$ cat src/rtl/prbs8_pkg.sv
// Shared PRBS8 definitions for the generator and checker sides.
package prbs8_pkg;

  typedef enum logic [1:0] {SEARCH, VERIFY, LOCKED} prbs8_state_t;

  // Feedback taps on bits 4,3,2,0; feedback enters at bit 7.
  localparam logic [7:0] PRBS8_TAPS = 8'h1D;

  localparam logic [15:0] PRBS8_BCD_MAX = 16'h9999;

  function automatic logic [7:0] prbs8_next(input logic [7:0] s);
    return {^(s & PRBS8_TAPS), s[7:1]};
  endfunction

endpackage

$ cat src/rtl/prbs8_bcd_cnt.sv
// Four-digit saturating BCD event counter (0..9999), 1-cycle update.
// clr wins over the old value but not over a same-cycle inc, which lands as 0001.
module prbs8_bcd_cnt
  import prbs8_pkg::*;
(
  input  logic        clk,
  input  logic        rst,
  input  logic        inc,
  input  logic        clr,
  output logic [15:0] bcd
);

  logic [15:0] bcd_inc;
  logic        carry;

  always_comb begin
    bcd_inc = bcd;
    carry   = 1'b1;
    for (int i = 0; i < 4; i++) begin
      if (carry) begin
        if (bcd[4*i +: 4] == 4'd9) begin
          bcd_inc[4*i +: 4] = 4'd0;
        end else begin
          bcd_inc[4*i +: 4] = bcd[4*i +: 4] + 4'd1;
          carry             = 1'b0;
        end
      end
    end
  end

  always_ff @(posedge clk or posedge rst) begin
    if (rst) begin
      bcd <= 16'h0000;
    end else if (clr) begin
      bcd <= inc ? 16'h0001 : 16'h0000;
    end else if (inc && bcd != PRBS8_BCD_MAX) begin
      bcd <= bcd_inc;
    end
  end

endmodule

$ cat config.mk
export PLATFORM = asap7
export DESIGN_NAME = prbs8_bcd_cnt
export DESIGN_NICKNAME = d
export VERILOG_FILES = /design/src/rtl/prbs8_pkg.sv /design/src/rtl/prbs8_bcd_cnt.sv
export SDC_FILE = /design/constraint.sdc
export NUM_CORES = 1
export LEC_CHECK = 0
export BUFFER_PORTS_ARGS = -buffer_cell BUFx2_ASAP7_75t_R
export CORE_UTILIZATION = 50
export CORNER = TC
export DETAILED_ROUTE_END_ITERATION = 10
export HOLD_SLACK_MARGIN = 8.0
export PLACE_DENSITY = 0.76
export REMOVE_ABC_BUFFERS = 1
export SYNTH_ARGS = -nofsm -noshare
export SYNTH_HDL_FRONTEND = slang
export SYNTH_SLANG_ARGS = --single-unit
$ cat constraint.sdc
# times in ps, capacitances in fF
create_clock -name clk -period 250 [get_ports clk]
set_input_delay 0 -clock clk [delete_from_list [all_inputs] [get_ports clk]]
set_output_delay 0 -clock clk [all_outputs]
set_load 1 [all_outputs]
==> results of run 1 <==
-- Yosys cell counts (3+ instances only) --
library cell,n
AND2x2,5
DFFASRHQNx1,16
AOI211x1,3
AO32x1,3
OAI21x1,3
OR4x1,7
INVx2,4
OA21x2,4
NOR2x1,3
OR5x1,4
XNOR2x2,3
NAND2x1,3
INVx1,16
AO21x1,6
OR2x2,4
AND4x1,4
OR3x1,6
-- how the worst max path moves through the flow --
stage / from / to / slack (ps) / cells past startpoint
finish: bcd[1] / bcd[14] / -8 / 5
floorplan: bcd[1] / bcd[14] / -29 / 5
global placement: bcd[2] / bcd[11] / -6 / 6
global route: bcd[1] / bcd[14] / -13 / 5
CTS: bcd[1] / bcd[14] / -9 / 5
detailed placement: bcd[2] / bcd[14] / -9 / 5
-- power groups by stage --
stage,Clock (mW),Sequential (mW),Combinational (mW)
2_1_floorplan,0,0.0569,0.0215
5_1_grt,0.0385,0.0531,0.0477
3_5_place_dp,0,0.0545,0.0436
3_3_place_gp,0,0.0545,0.0431
6_report,0.0351,0.0530,0.0455
4_1_cts,0.0360,0.0530,0.0454
-- what timing repair did --
item | 4_1_cts | 5_1_grt
resized for setup | 2 | 1
setup buffers | 1 | 0
pin swaps | 7 | 4
setup endpoints to repair | 5 | 7
hold buffers | 6 | 0
hold endpoints to repair | 21 | 0
-- critical path: cells and delay by family, from the launching register on --
| kind | cells | cell delay (ps) |
|---|---|---|
| compound gates | 1 | 19 |
| flops | 1 | 71 |
| simple gates | 4 | 152 |
-- layout by cell type, fill, tap and decap left out --
cell type	n
NAND2x2	1
OAI21x1	3
AO32x2	1
AND4x1	4
NAND2x1	3
AOI21x1	2
OR4x2	2
XNOR2x2	3
OR2x2	4
OA211x2	2
AND5x1	1
BUFx6f	2
BUFx2	28
OR4x1	7
AND3x2	2
XNOR2x1	1
OR3x1	6
OAI22x1	1
TIEHIx1	16
AO21x1	6
BUFx3	25
OR5x1	4
OA21x2	4
NOR2x1	3
INVx2	5
AND2x2	5
AND3x1	2
AOI211x1	3
AO32x1	2
DFFASRHQNx1	16
INVx1	15
-- layout make-up --
cell class / instances / area share [%]
timing repair buffer: 52 / 20.3
tie: 16 / 3.31
sequential: 16 / 28.7
multi-input combinational: 72 / 36.6
clock buffer: 3 / 1.03
tap: 40 / 5.52
inverter: 20 / 4.48
-- cells by family (layout without fill, tap and decap cells) --
kind of cell              after synthesis  in the layout  share of synthesized area [%]
DFF                                    16             16                           39.9
AOI/OAI and AO/OA                      24             24                           18.2
and+or+nand+nor                        44             44                           28.3
other                                   1             16                          0.288
xor gates and xnor gates                4              4                           4.31
buffers and inverters                  24             75                           9.01
-- metrics by stage --
stage	utilization, %	hold WS, ps	setup TNS [ps]
floorplan	-	-5.39	-113
global placement	69.0	34.9	-10.3
detailed placement	69.0	35.1	-23.4
CTS	71.7	8.83	-11.6
global route	71.8	8.49	-39.5
finish	71.8	9.02	-12.4
-- per-layer routing --
metal / vias up / wire length (microns) / GRT usage (%)
M6: 0 / 0 / 0
M7: - / 0 / 0
M4: 16 / 32 / 2.30
M3: 80 / 174 / 16.1
M1: 516 / - / -
M2: 717 / 107 / 15.2
M5: 0 / 11 / 2.72
==> PnR_summary.wiki, run 1 <==
{| class="wikitable"
! Metric !! Value
|-
| Initial DRC Count || 24
|-
| Largest registers || bcd x16
|-
| Global route total overflow || 0
|-
| Global placer's final weighted congestion || 0.473
|-
| Clock root buffer || BUFx2
|-
| Width of the chip || 7.51 microns
|-
| Sum of routed wire length over all layers || 325 microns
|-
| Cell area after synthesis || 15.2 sq um
|-
| I/O pin count || 20
|-
| Non-Filler Instances || 219
|-
| Wire length of the first global-routing pass || 551 microns
|-
| Post-layout minimum cycle time || 258 ps
|-
| Endpoint type of the worst setup path || register
|-
| Worst-case reg-to-reg path depth || 5
|-
| Relative max-transition margin || 58.0%
|-
| PortBufs || 19
|-
| Final Worst Setup Slack || -7.51 ps
|-
| Final design instance area without fill || 21.1 sq um
|-
| Placed cell areas || 20.3 sq um
|-
| Hold violation count in the final report || 0
|-
| DRC violation count after routing || 0
|-
| Routed length per placed instance || 1.48 microns
|-
| Fraction of layout instances using a drive strength above 1 || 46.9%
|-
| Vias in the first global route || 1258
|-
| Die area || 56.5 sq um
|-
| Power share of the combinational group || 34.1%
|-
| Sink Count || 16
|-
| Ant diodes || 0
|-
| Pre-CTS WS || -9.01 ps
|-
| Fill cells || 161
|-
| Sequential fraction of design power || 39.6%
|-
| Net Sw Power || 48.5 uW
|-
| P_int || 85.2 uW
|-
| CTS buffer count || 3
|-
| Global-route total usage across every layer || 7.48%
|-
| Crit-path cells || NAND2x2 > OR4x2 > OR5x1 > OAI21x1 > AND3x2
|-
| Dominant register cell in the synthesized netlist || DFFASRHQNx1
|-
| Worst hold path endpoint || bcd[3]
|-
| Power density over the cells || 6320 nW/um^2
|-
| # H-tree levels || 1
|-
| Sequential-to-total area share from yosys stat || 39.9%
|-
| Effective utilization at floorplan || 51.6%
|-
| Delay of the slowest critical-path stage || 71 ps
|-
| Post-synthesis cell count || 113
|-
| Largest buffer count on any clock path || 2
|-
| Type of the tightest min-delay check || in2reg
|-
| Maximum clock rate || 3880 MHz
|-
| Critical path fanouts, max || 5
|-
| Crit-path slowest cell || DFFASRHQNx1
|-
| Required time reported for the critical path endpoint || 278 ps
|-
| First-pass iteration count of the detailed router || 4
|-
| Final max-slew violation count || 0
|-
| Ys async rst share || 100%
|-
| Start of the worst register-to-register path || bcd[1]
|-
| P&R area growth vs syn || 39.0%
|-
| Tot Pwr || 134 uW
|-
| Reg-to-reg endpoint || bcd[14]
|-
| Sw Ratio || 36.2%
|-
| Number of synthesis warnings || 1
|-
| Clock tree from TritonCTS || done
|-
| FF-to-FF setup slack || -8 ps
|-
| Via count || 1329
|-
| Area used by multi-input combinational logic || 7.74 sq um
|-
| Number of cells on the worst hold path || 4
|-
| Largest voltage drop on the vdd net || 3.94 mV
|-
| Dominant cells by area after synthesis || DFFASRHQNx1, OR4x1, INVx1
|-
| Flip-flop and latch area || 6.07 sq um
|-
| Core Rows || 20
|-
| Placed wire-length estimate || 246 microns
|-
| Clock slew seen by the registers of the worst setup and hold paths || 28 ps
|-
| Area share of the leading cell type in the synthesized netlist || 39.9%
|-
| Crit share post-route || 103%
|-
| Setup repair after global routing missed its margin || true
|-
| # nets final || 185
|-
| Syn avg cell area || 0.135 sq um
|-
| Violations in the final reports || negative setup slack
|-
| Clk_skew || 4.07 ps
|-
| Area of the placeable core || 29.5 sq um
|-
| Clock share of power || 26.3%
|-
| Final setup violation count || 4
|-
| Cell taking the most area after synthesis || DFFASRHQNx1
|-
| Run status || complete, but fails checks
|-
| Largest register by flop count || bcd
|-
| P_leak || 18.6 nW
|-
| Startpoint of the lowest-slack hold path || inc
|-
| Instance count after placement with tap cells included || 209
|-
| Maximum number of pins on one net before global-route repair || 17
|-
| CP startpoint kind || register
|-
| Height of the die || 7.51 microns
|-
| Critical setup path kind || reg2reg
|-
| Post-synthesis sequential element count || 16
|-
| Via density || 6.07
|-
| Max-cap violations || 0
|-
| Flip-flop count of the largest register after layout || 16
|-
| Arrival time of data at the critical path endpoint || 286 ps
|-
| Synth cell types || 29
|-
| Number of routed nets with antenna violations || 0
|-
| Insertion delay to the later sink of the worst-skew pair || 44 ps
|-
| Slew at the pin with the worst max-slew slack || 134 ps
|}
(Power assumes the default switching activity.)
==> inputs of run 2 (changes only) <==
--- a/config.mk
+++ b/config.mk
@@ -6,11 +6,13 @@
 export NUM_CORES = 1
 export LEC_CHECK = 0
 export BUFFER_PORTS_ARGS = -buffer_cell BUFx2_ASAP7_75t_R
-export CORE_UTILIZATION = 50
+export CELL_PAD_IN_SITES_DETAIL_PLACEMENT = 1
+export CELL_PAD_IN_SITES_GLOBAL_PLACEMENT = 1
+export CORE_UTILIZATION = 40
 export CORNER = TC
 export DETAILED_ROUTE_END_ITERATION = 10
 export HOLD_SLACK_MARGIN = 8.0
-export PLACE_DENSITY = 0.76
+export PLACE_DENSITY_LB_ADDON = 0.1
 export REMOVE_ABC_BUFFERS = 1
 export SYNTH_ARGS = -nofsm -noshare
 export SYNTH_HDL_FRONTEND = slang
==> PnR_summary.wiki, run 2 (synthesized netlist as in run 1, its figures left out) <==
{| class="wikitable"
! Metric !! Value
|-
| Run status || complete, but fails checks
|-
| Violations in the final reports || negative setup slack
|-
| Routed length on M3 || 194 microns (+11%)
|-
| Clock slew seen by the registers of the worst setup and hold paths || 29 ps (+2 ps)
|-
| Crit share post-route || 103% (+0.29 points)
|-
| Maximum clock rate || 3870 MHz (-0.28%)
|-
| Clk_skew || 3.73 ps (-0.341 ps)
|-
| Global placer's final weighted congestion || 0.479 (+1.2%)
|-
| Insertion delay to the later sink of the worst-skew pair || 45 ps (about the same)
|-
| # nets final || 193 (+4.3%)
|-
| Global route total overflow || 0 (unchanged)
|-
| Delay of the slowest critical-path stage || 72 ps (about the same)
|-
| CTS buffer count || 3 (unchanged)
|-
| Sum of routed wire length over all layers || 367 microns (+13%)
|-
| Wire length of the first global-routing pass || 615 microns (+12%)
|-
| Arrival time of data at the critical path endpoint || 300 ps (+14 ps)
|-
| Vias in the first global route || 1381 (+9.8%)
|-
| Top routing layer used || M5
|-
| Fraction of layout instances using a drive strength above 1 || 48.9% (+2.0 points)
|-
| Most frequent standard cell in the layout excluding fill and tap cells || BUFx3
|-
| Flip-flop count of the largest register after layout || 16 (unchanged)
|-
| Slew at the pin with the worst max-slew slack || 143 ps (+8.46 ps)
|-
| Final Worst Setup Slack || -8.24 ps (-0.724 ps)
|-
| Largest buffer count on any clock path || 2 (unchanged)
|-
| Crit-path cells || NAND2x2 > OR4x2 > BUFx6f > AOI211x1 > XNOR2x2 > AND2x2
|-
| Largest register by flop count || bcd
|-
| Type of the tightest min-delay check || in2reg
|-
| Endpoint type of the worst setup path || register
|-
| Maximum number of pins on one net before global-route repair || 17 (unchanged)
|-
| Max-cap violations || 0 (unchanged)
|-
| Largest voltage drop on the vdd net || 2.71 mV (-31%)
|-
| Instance count after placement with tap cells included || 215 (+2.9%)
|-
| Final standard cell utilization of the core || 61.0% (-11 points)
|-
| Post-layout minimum cycle time || 258 ps (+0.724 ps)
|-
| Height of the die || 8.17 microns (+8.7%)
|-
| Via density || 5.88 (-3.0%)
|-
| # H-tree levels || 1 (unchanged)
|-
| PortBufs || 19 (unchanged)
|-
| Via count || 1365 (+2.7%)
|-
| Ant diodes || 0 (unchanged)
|-
| Placed cell areas || 20.5 sq um (+1.1%)
|-
| P_leak || 20.3 nW (+9.3%)
|-
| Final setup violation count || 8 (+4)
|-
| Fill cells || 298 (+85%)
|-
| Power density over the cells || 6820 nW/um^2 (+7.9%)
|-
| First-pass iteration count of the detailed router || 2 (-2)
|-
| Die area || 66.7 sq um (+18%)
|-
| Relative max-transition margin || 55.4% (-2.6 points)
|-
| CP startpoint kind || register
|-
| Final design instance area without fill || 22.1 sq um (+4.6%)
|-
| Sink Count || 16 (unchanged)
|-
| Setup repair after global routing missed its margin || true
|-
| Most used cells in the layout excluding fill and tap cells || BUFx3, BUFx2, INVx1, DFFASRHQNx1, TIEHIx1
|-
| M4 routed wirelength || 26 microns (-19%)
|-
| P&R area growth vs syn || 45.4%
|-
| Critical path fanouts, max || 5 (unchanged)
|-
| Width of the chip || 8.17 microns (+8.7%)
|-
| Effective utilization at floorplan || 42.0% (-9.7 points)
|-
| Area of the placeable core || 36.2 sq um (+23%)
|-
| Worst path top cell family by delay || simple AND/OR/NAND/NOR gates
|-
| Core Rows || 22 (+10%)
|-
| Worst path buffer plus inverter count || 1 (+1)
|-
| I/O pin count || 20 (unchanged)
|-
| Wire length on M2 || 135 microns (+26%)
|-
| Tot Pwr || 151 uW (+13%)
|-
| Global-route total usage across every layer || 7.20% (-0.28 points)
|-
| Required time reported for the critical path endpoint || 292 ps (+14 ps)
|-
| Clock root buffer || BUFx2
|-
| Final max-slew violation count || 0 (unchanged)
|-
| Clock tree from TritonCTS || done
|-
| Largest registers || bcd x16
|-
| Critical setup path kind || reg2reg
|-
| Non-Filler Instances || 232 (+5.9%)
|-
| DRC violation count after routing || 0 (unchanged)
|-
| Routed length per placed instance || 1.58 microns (+6.6%)
|-
| Placed wire-length estimate || 281 microns (+14%)
|-
| Number of routed nets with antenna violations || 0 (unchanged)
|-
| Initial DRC Count || 24 (unchanged)
|-
| Hold violation count in the final report || 0 (unchanged)
|-
| Crit-path slowest cell || DFFASRHQNx1
|}
==> run 2: per-layer routing <==
metal  vias up  track usage (%)
M1         532                -
M2         754             14.8
M3          64             15.8
M4          15             2.04
M5           0             2.34
M6           0                0
M7           -                0
==> run 2: timing repair <==
action | in CTS | in global routing
cloned | 0 | 0
pin swaps | 7 | 7
endpoints found under the hold margin | 21 | 0
hold buffers | 6 | 0
setup endpoints to repair | 9 | 11
gates resized for setup | 3 | 0
setup buffers | 1 | 6
==> run 2: tightest hold or removal path, delay by kind of cell <==
| family | cells | cell delay [ps] |
|---|---|---|
| AOI/OAI and AO/OA | 1 | 14 |
| and+or+nand+nor | 1 | 22 |
| buffers and inverters | 2 | 37 |
==> run 2: power breakdown <==
part           switching (mW)  internal (mW)  leakage [nW]
Sequential            0.00349         0.0499          2.35
Clock                  0.0245         0.0257         0.443
Combinational          0.0231         0.0241          17.5
Total                  0.0512         0.0997          20.3
==> run 2: worst paths after layout <==
kind / slack (ps) / cells after the start / startpoint / to
setup / recovery: -8 / 6 / bcd[1] / bcd[8]
hold / removal: 11 / 4 / inc / bcd[3]
setup reg to reg: -8 / 6 / bcd[1] / bcd[8]
hold reg to reg: 84 / 2 / bcd[7] / bcd[7]
max in group asynchronous: 202 / 4 / rst / bcd[8]
min in group asynchronous: 19 / 4 / rst / bcd[6]
==> run 2: per-stage QoR <==
| stage | hold WS (ps) | TNS, ps | setup WS, ps |
|---|---|---|---|
| after floorplan | -5.39 | -113 | -29.2 |
| after global placement | 35.1 | -30.6 | -7.73 |
| after detailed placement | 35.6 | -49.7 | -12.4 |
| after CTS | 8.75 | -69.3 | -13.1 |
| after global routing | 8.17 | -87.9 | -14.9 |
| final | 10.7 | -32.1 | -8.24 |
==> run 2: layout make-up <==
class                           instances  area (sq um)  area share, %
Clock buffer                            4         0.394           1.78
Inverter                               20         0.933           4.22
Multi-Input combinational cell         72          7.74           35.0
Sequential cell                        16          6.07           27.4
Tap cell                               44          1.28           5.80
Tie cell                               16         0.700           3.16
Timing Repair Buffer                   60          5.00           22.6
==> inputs of run 3 (changes only) <==
--- a/config.mk
+++ b/config.mk
@@ -13,7 +13,6 @@
 export DETAILED_ROUTE_END_ITERATION = 10
 export HOLD_SLACK_MARGIN = 8.0
 export PLACE_DENSITY_LB_ADDON = 0.1
-export REMOVE_ABC_BUFFERS = 1
 export SYNTH_ARGS = -nofsm -noshare
 export SYNTH_HDL_FRONTEND = slang
 export SYNTH_SLANG_ARGS = --single-unit
==> PnR_summary.wiki, run 3 (synthesized netlist as in run 1, its figures left out) <==
{| class="wikitable"
! Metric !! Value
|-
| Final max-slew violation count || 0 (unchanged)
|-
| Maximum number of pins on one net before global-route repair || 17 (unchanged)
|-
| Maximum clock rate || 3830 MHz (-1.1%)
|-
| Crit-path cells || NAND2x2 > OR4x2 > OR5x1 > OAI21x1 > AND3x2
|-
| Largest voltage drop on the vdd net || 2.21 mV (-19%)
|-
| Core Rows || 22 (unchanged)
|-
| M3 capacity usage during global routing || 15.9% (+0.096 points)
|-
| Flip-flop count of the largest register after layout || 16 (unchanged)
|-
| Die area || 66.7 sq um (unchanged)
|-
| Final setup violation count || 8 (unchanged)
|-
| Critical setup path kind || reg2reg
|-
| Effective utilization at floorplan || 42.0% (unchanged)
|-
| Largest buffer count on any clock path || 2 (unchanged)
|-
| Required time reported for the critical path endpoint || 282 ps (-10 ps)
|-
| Height of the die || 8.17 microns (unchanged)
|-
| P_leak || 20.2 nW (-0.24%)
|-
| Ant diodes || 0 (unchanged)
|-
| Width of the chip || 8.17 microns (unchanged)
|-
| Run status || complete, but fails checks
|-
| Global-route total usage across every layer || 7.12% (-0.079 points)
|-
| Placed wire-length estimate || 276 microns (-1.5%)
|-
| Crit-path slowest cell || DFFASRHQNx1
|-
| Final Worst Setup Slack || -11.1 ps (-2.84 ps)
|-
| Worst hold margin || 9.63 ps (-1.07 ps)
|-
| # nets final || 193 (unchanged)
|-
| Largest register by flop count || bcd
|-
| # H-tree levels || 1 (unchanged)
|-
| Insertion delay to the later sink of the worst-skew pair || 45 ps (about the same)
|-
| Slew at the pin with the worst max-slew slack || 139 ps (-3.47 ps)
|-
| Via density || 5.97 (+1.5%)
|-
| Power density over the cells || 6880 nW/um^2 (+0.76%)
|-
| Violations in the final reports || negative setup slack
|-
| Type of the tightest min-delay check || in2reg
|-
| PortBufs || 19 (unchanged)
|-
| Post-layout minimum cycle time || 261 ps (+2.84 ps)
|-
| Clock slew seen by the registers of the worst setup and hold paths || 31 ps (+2 ps)
|-
| Clk_skew || 3.89 ps (+0.154 ps)
|-
| Sum of routed wire length over all layers || 377 microns (+2.7%)
|-
| Setup repair after global routing missed its margin || true
|-
| Vias in the first global route || 1347 (-2.5%)
|-
| Fraction of layout instances using a drive strength above 1 || 50.0% (+1.1 points)
|-
| Worst path buffer plus inverter count || 0 (-1)
|-
| Worst path top cell family by delay || simple AND/OR/NAND/NOR gates
|-
| Hold violation count in the final report || 0 (unchanged)
|-
| Most congested layer reported by global routing || M3
|-
| I/O pin count || 20 (unchanged)
|-
| Relative max-transition margin || 56.5% (+1.1 points)
|-
| Global placer's final weighted congestion || 0.495 (+3.2%)
|-
| Clock root buffer || BUFx2
|-
| Global route total overflow || 0 (unchanged)
|-
| Clock tree from TritonCTS || done
|-
| Final standard cell utilization of the core || 60.9% (-0.080 points)
|-
| Pre-CTS WS || -14.1 ps (-1.70 ps)
|-
| Delay of the slowest critical-path stage || 73 ps (about the same)
|-
| Routed length per placed instance || 1.63 microns (+2.7%)
|-
| Critical path fanouts, max || 4 (-1)
|-
| Most used cells in the layout excluding fill and tap cells || BUFx3, BUFx2, DFFASRHQNx1, TIEHIx1, INVx1
|-
| Endpoint type of the worst setup path || register
|-
| Sink Count || 16 (unchanged)
|-
| Arrival time of data at the critical path endpoint || 293 ps (-7 ps)
|-
| First-pass iteration count of the detailed router || 3 (+1)
|-
| Global routing usage on M4 || 1.80% (-0.25 points)
|-
| Fill cells || 297 (-0.34%)
|-
| Number of routed nets with antenna violations || 0 (unchanged)
|-
| Area of the placeable core || 36.2 sq um (unchanged)
|-
| DRC violation count after routing || 0 (unchanged)
|-
| Crit share post-route || 104% (+1.1 points)
|-
| Via count || 1385 (+1.5%)
|-
| CTS buffer count || 3 (unchanged)
|-
| Initial DRC Count || 14 (-42%)
|-
| P&R area growth vs syn || 45.3%
|-
| CP startpoint kind || register
|-
| M2 track utilization from global routing || 15.0% (+0.20 points)
|-
| Largest registers || bcd x16
|-
| Max-cap violations || 0 (unchanged)
|-
| Most frequent standard cell in the layout excluding fill and tap cells || BUFx3
|-
| Wire length of the first global-routing pass || 611 microns (-0.65%)
|}
==> run 3: cell types whose count changed in the layout (fill, tap and decap cells not counted) <==
cell and change:
AND4x2 +1, BUFx3 +1, INVx1 -1, BUFx6f -1, AND4x1 -1, INVx2 +1
==> run 3: worst reg2reg max path: cells and delay by family (launching register included) <==
family             cells  stage delay, ps
and+or+nand+nor        4             157
DFF                    1              73
AOI/OAI and AO/OA      1              19
==> run 3: through the flow <==
stage	setup TNS (ps)	instance area (sq um)	power, mW	instances
finish	-48.1	22.1	0.152	232
global route	-117	22.1	0.157	232
CTS	-87.8	21.5	0.150	226
detailed placement	-75.6	20.3	0.0958	212
global placement	-55.7	20.3	0.0950	212
floorplan	-41.5	15.9	0.0811	128
==> run 3: final timing paths <==
check                            start  endpoint  slack (ps)  depth (start not counted)
worst min register to register  bcd[7]    bcd[7]          78                          2
min in group asynchronous          rst   bcd[15]          17                          4
max in group asynchronous          rst    bcd[9]         204                          4
worst min-delay path               inc    bcd[3]          10                          4
worst max register to register  bcd[1]   bcd[14]         -11                          5
worst max-delay path            bcd[1]   bcd[14]         -11                          5
==> run 3: per-layer routing <==
layer | wire length, microns | vias up
M6 | 0 | 0
M7 | 0 | -
M2 | 138 | 756
M4 | 27 | 16
M1 | - | 532
M3 | 199 | 81
M5 | 11 | 0
==> run 3: power breakdown <==
group          switching (mW)  internal (mW)
combinational          0.0234         0.0241
clock                  0.0253         0.0257
sequential            0.00339         0.0499
total                  0.0522         0.0997
==> run 3: timing repair <==
item	CTS	global route
setup buffers	4	6
pin swaps	12	7
cloned	0	0
resized for setup	1	3
hold buffers	6	0
endpoints found under the hold margin	26	0
setup endpoints to repair	10	13
==> run 3: cell type report <==
| cell class | count | area [sq um] | area share [%] |
|---|---|---|---|
| tap | 44 | 1.28 | 5.81 |
| tie | 16 | 0.700 | 3.17 |
| timing repair buffer | 60 | 4.94 | 22.4 |
| inverter | 20 | 0.948 | 4.29 |
| clock buffer | 4 | 0.394 | 1.78 |
| multi-input combinational | 72 | 7.76 | 35.1 |
| sequential | 16 | 6.07 | 27.5 |
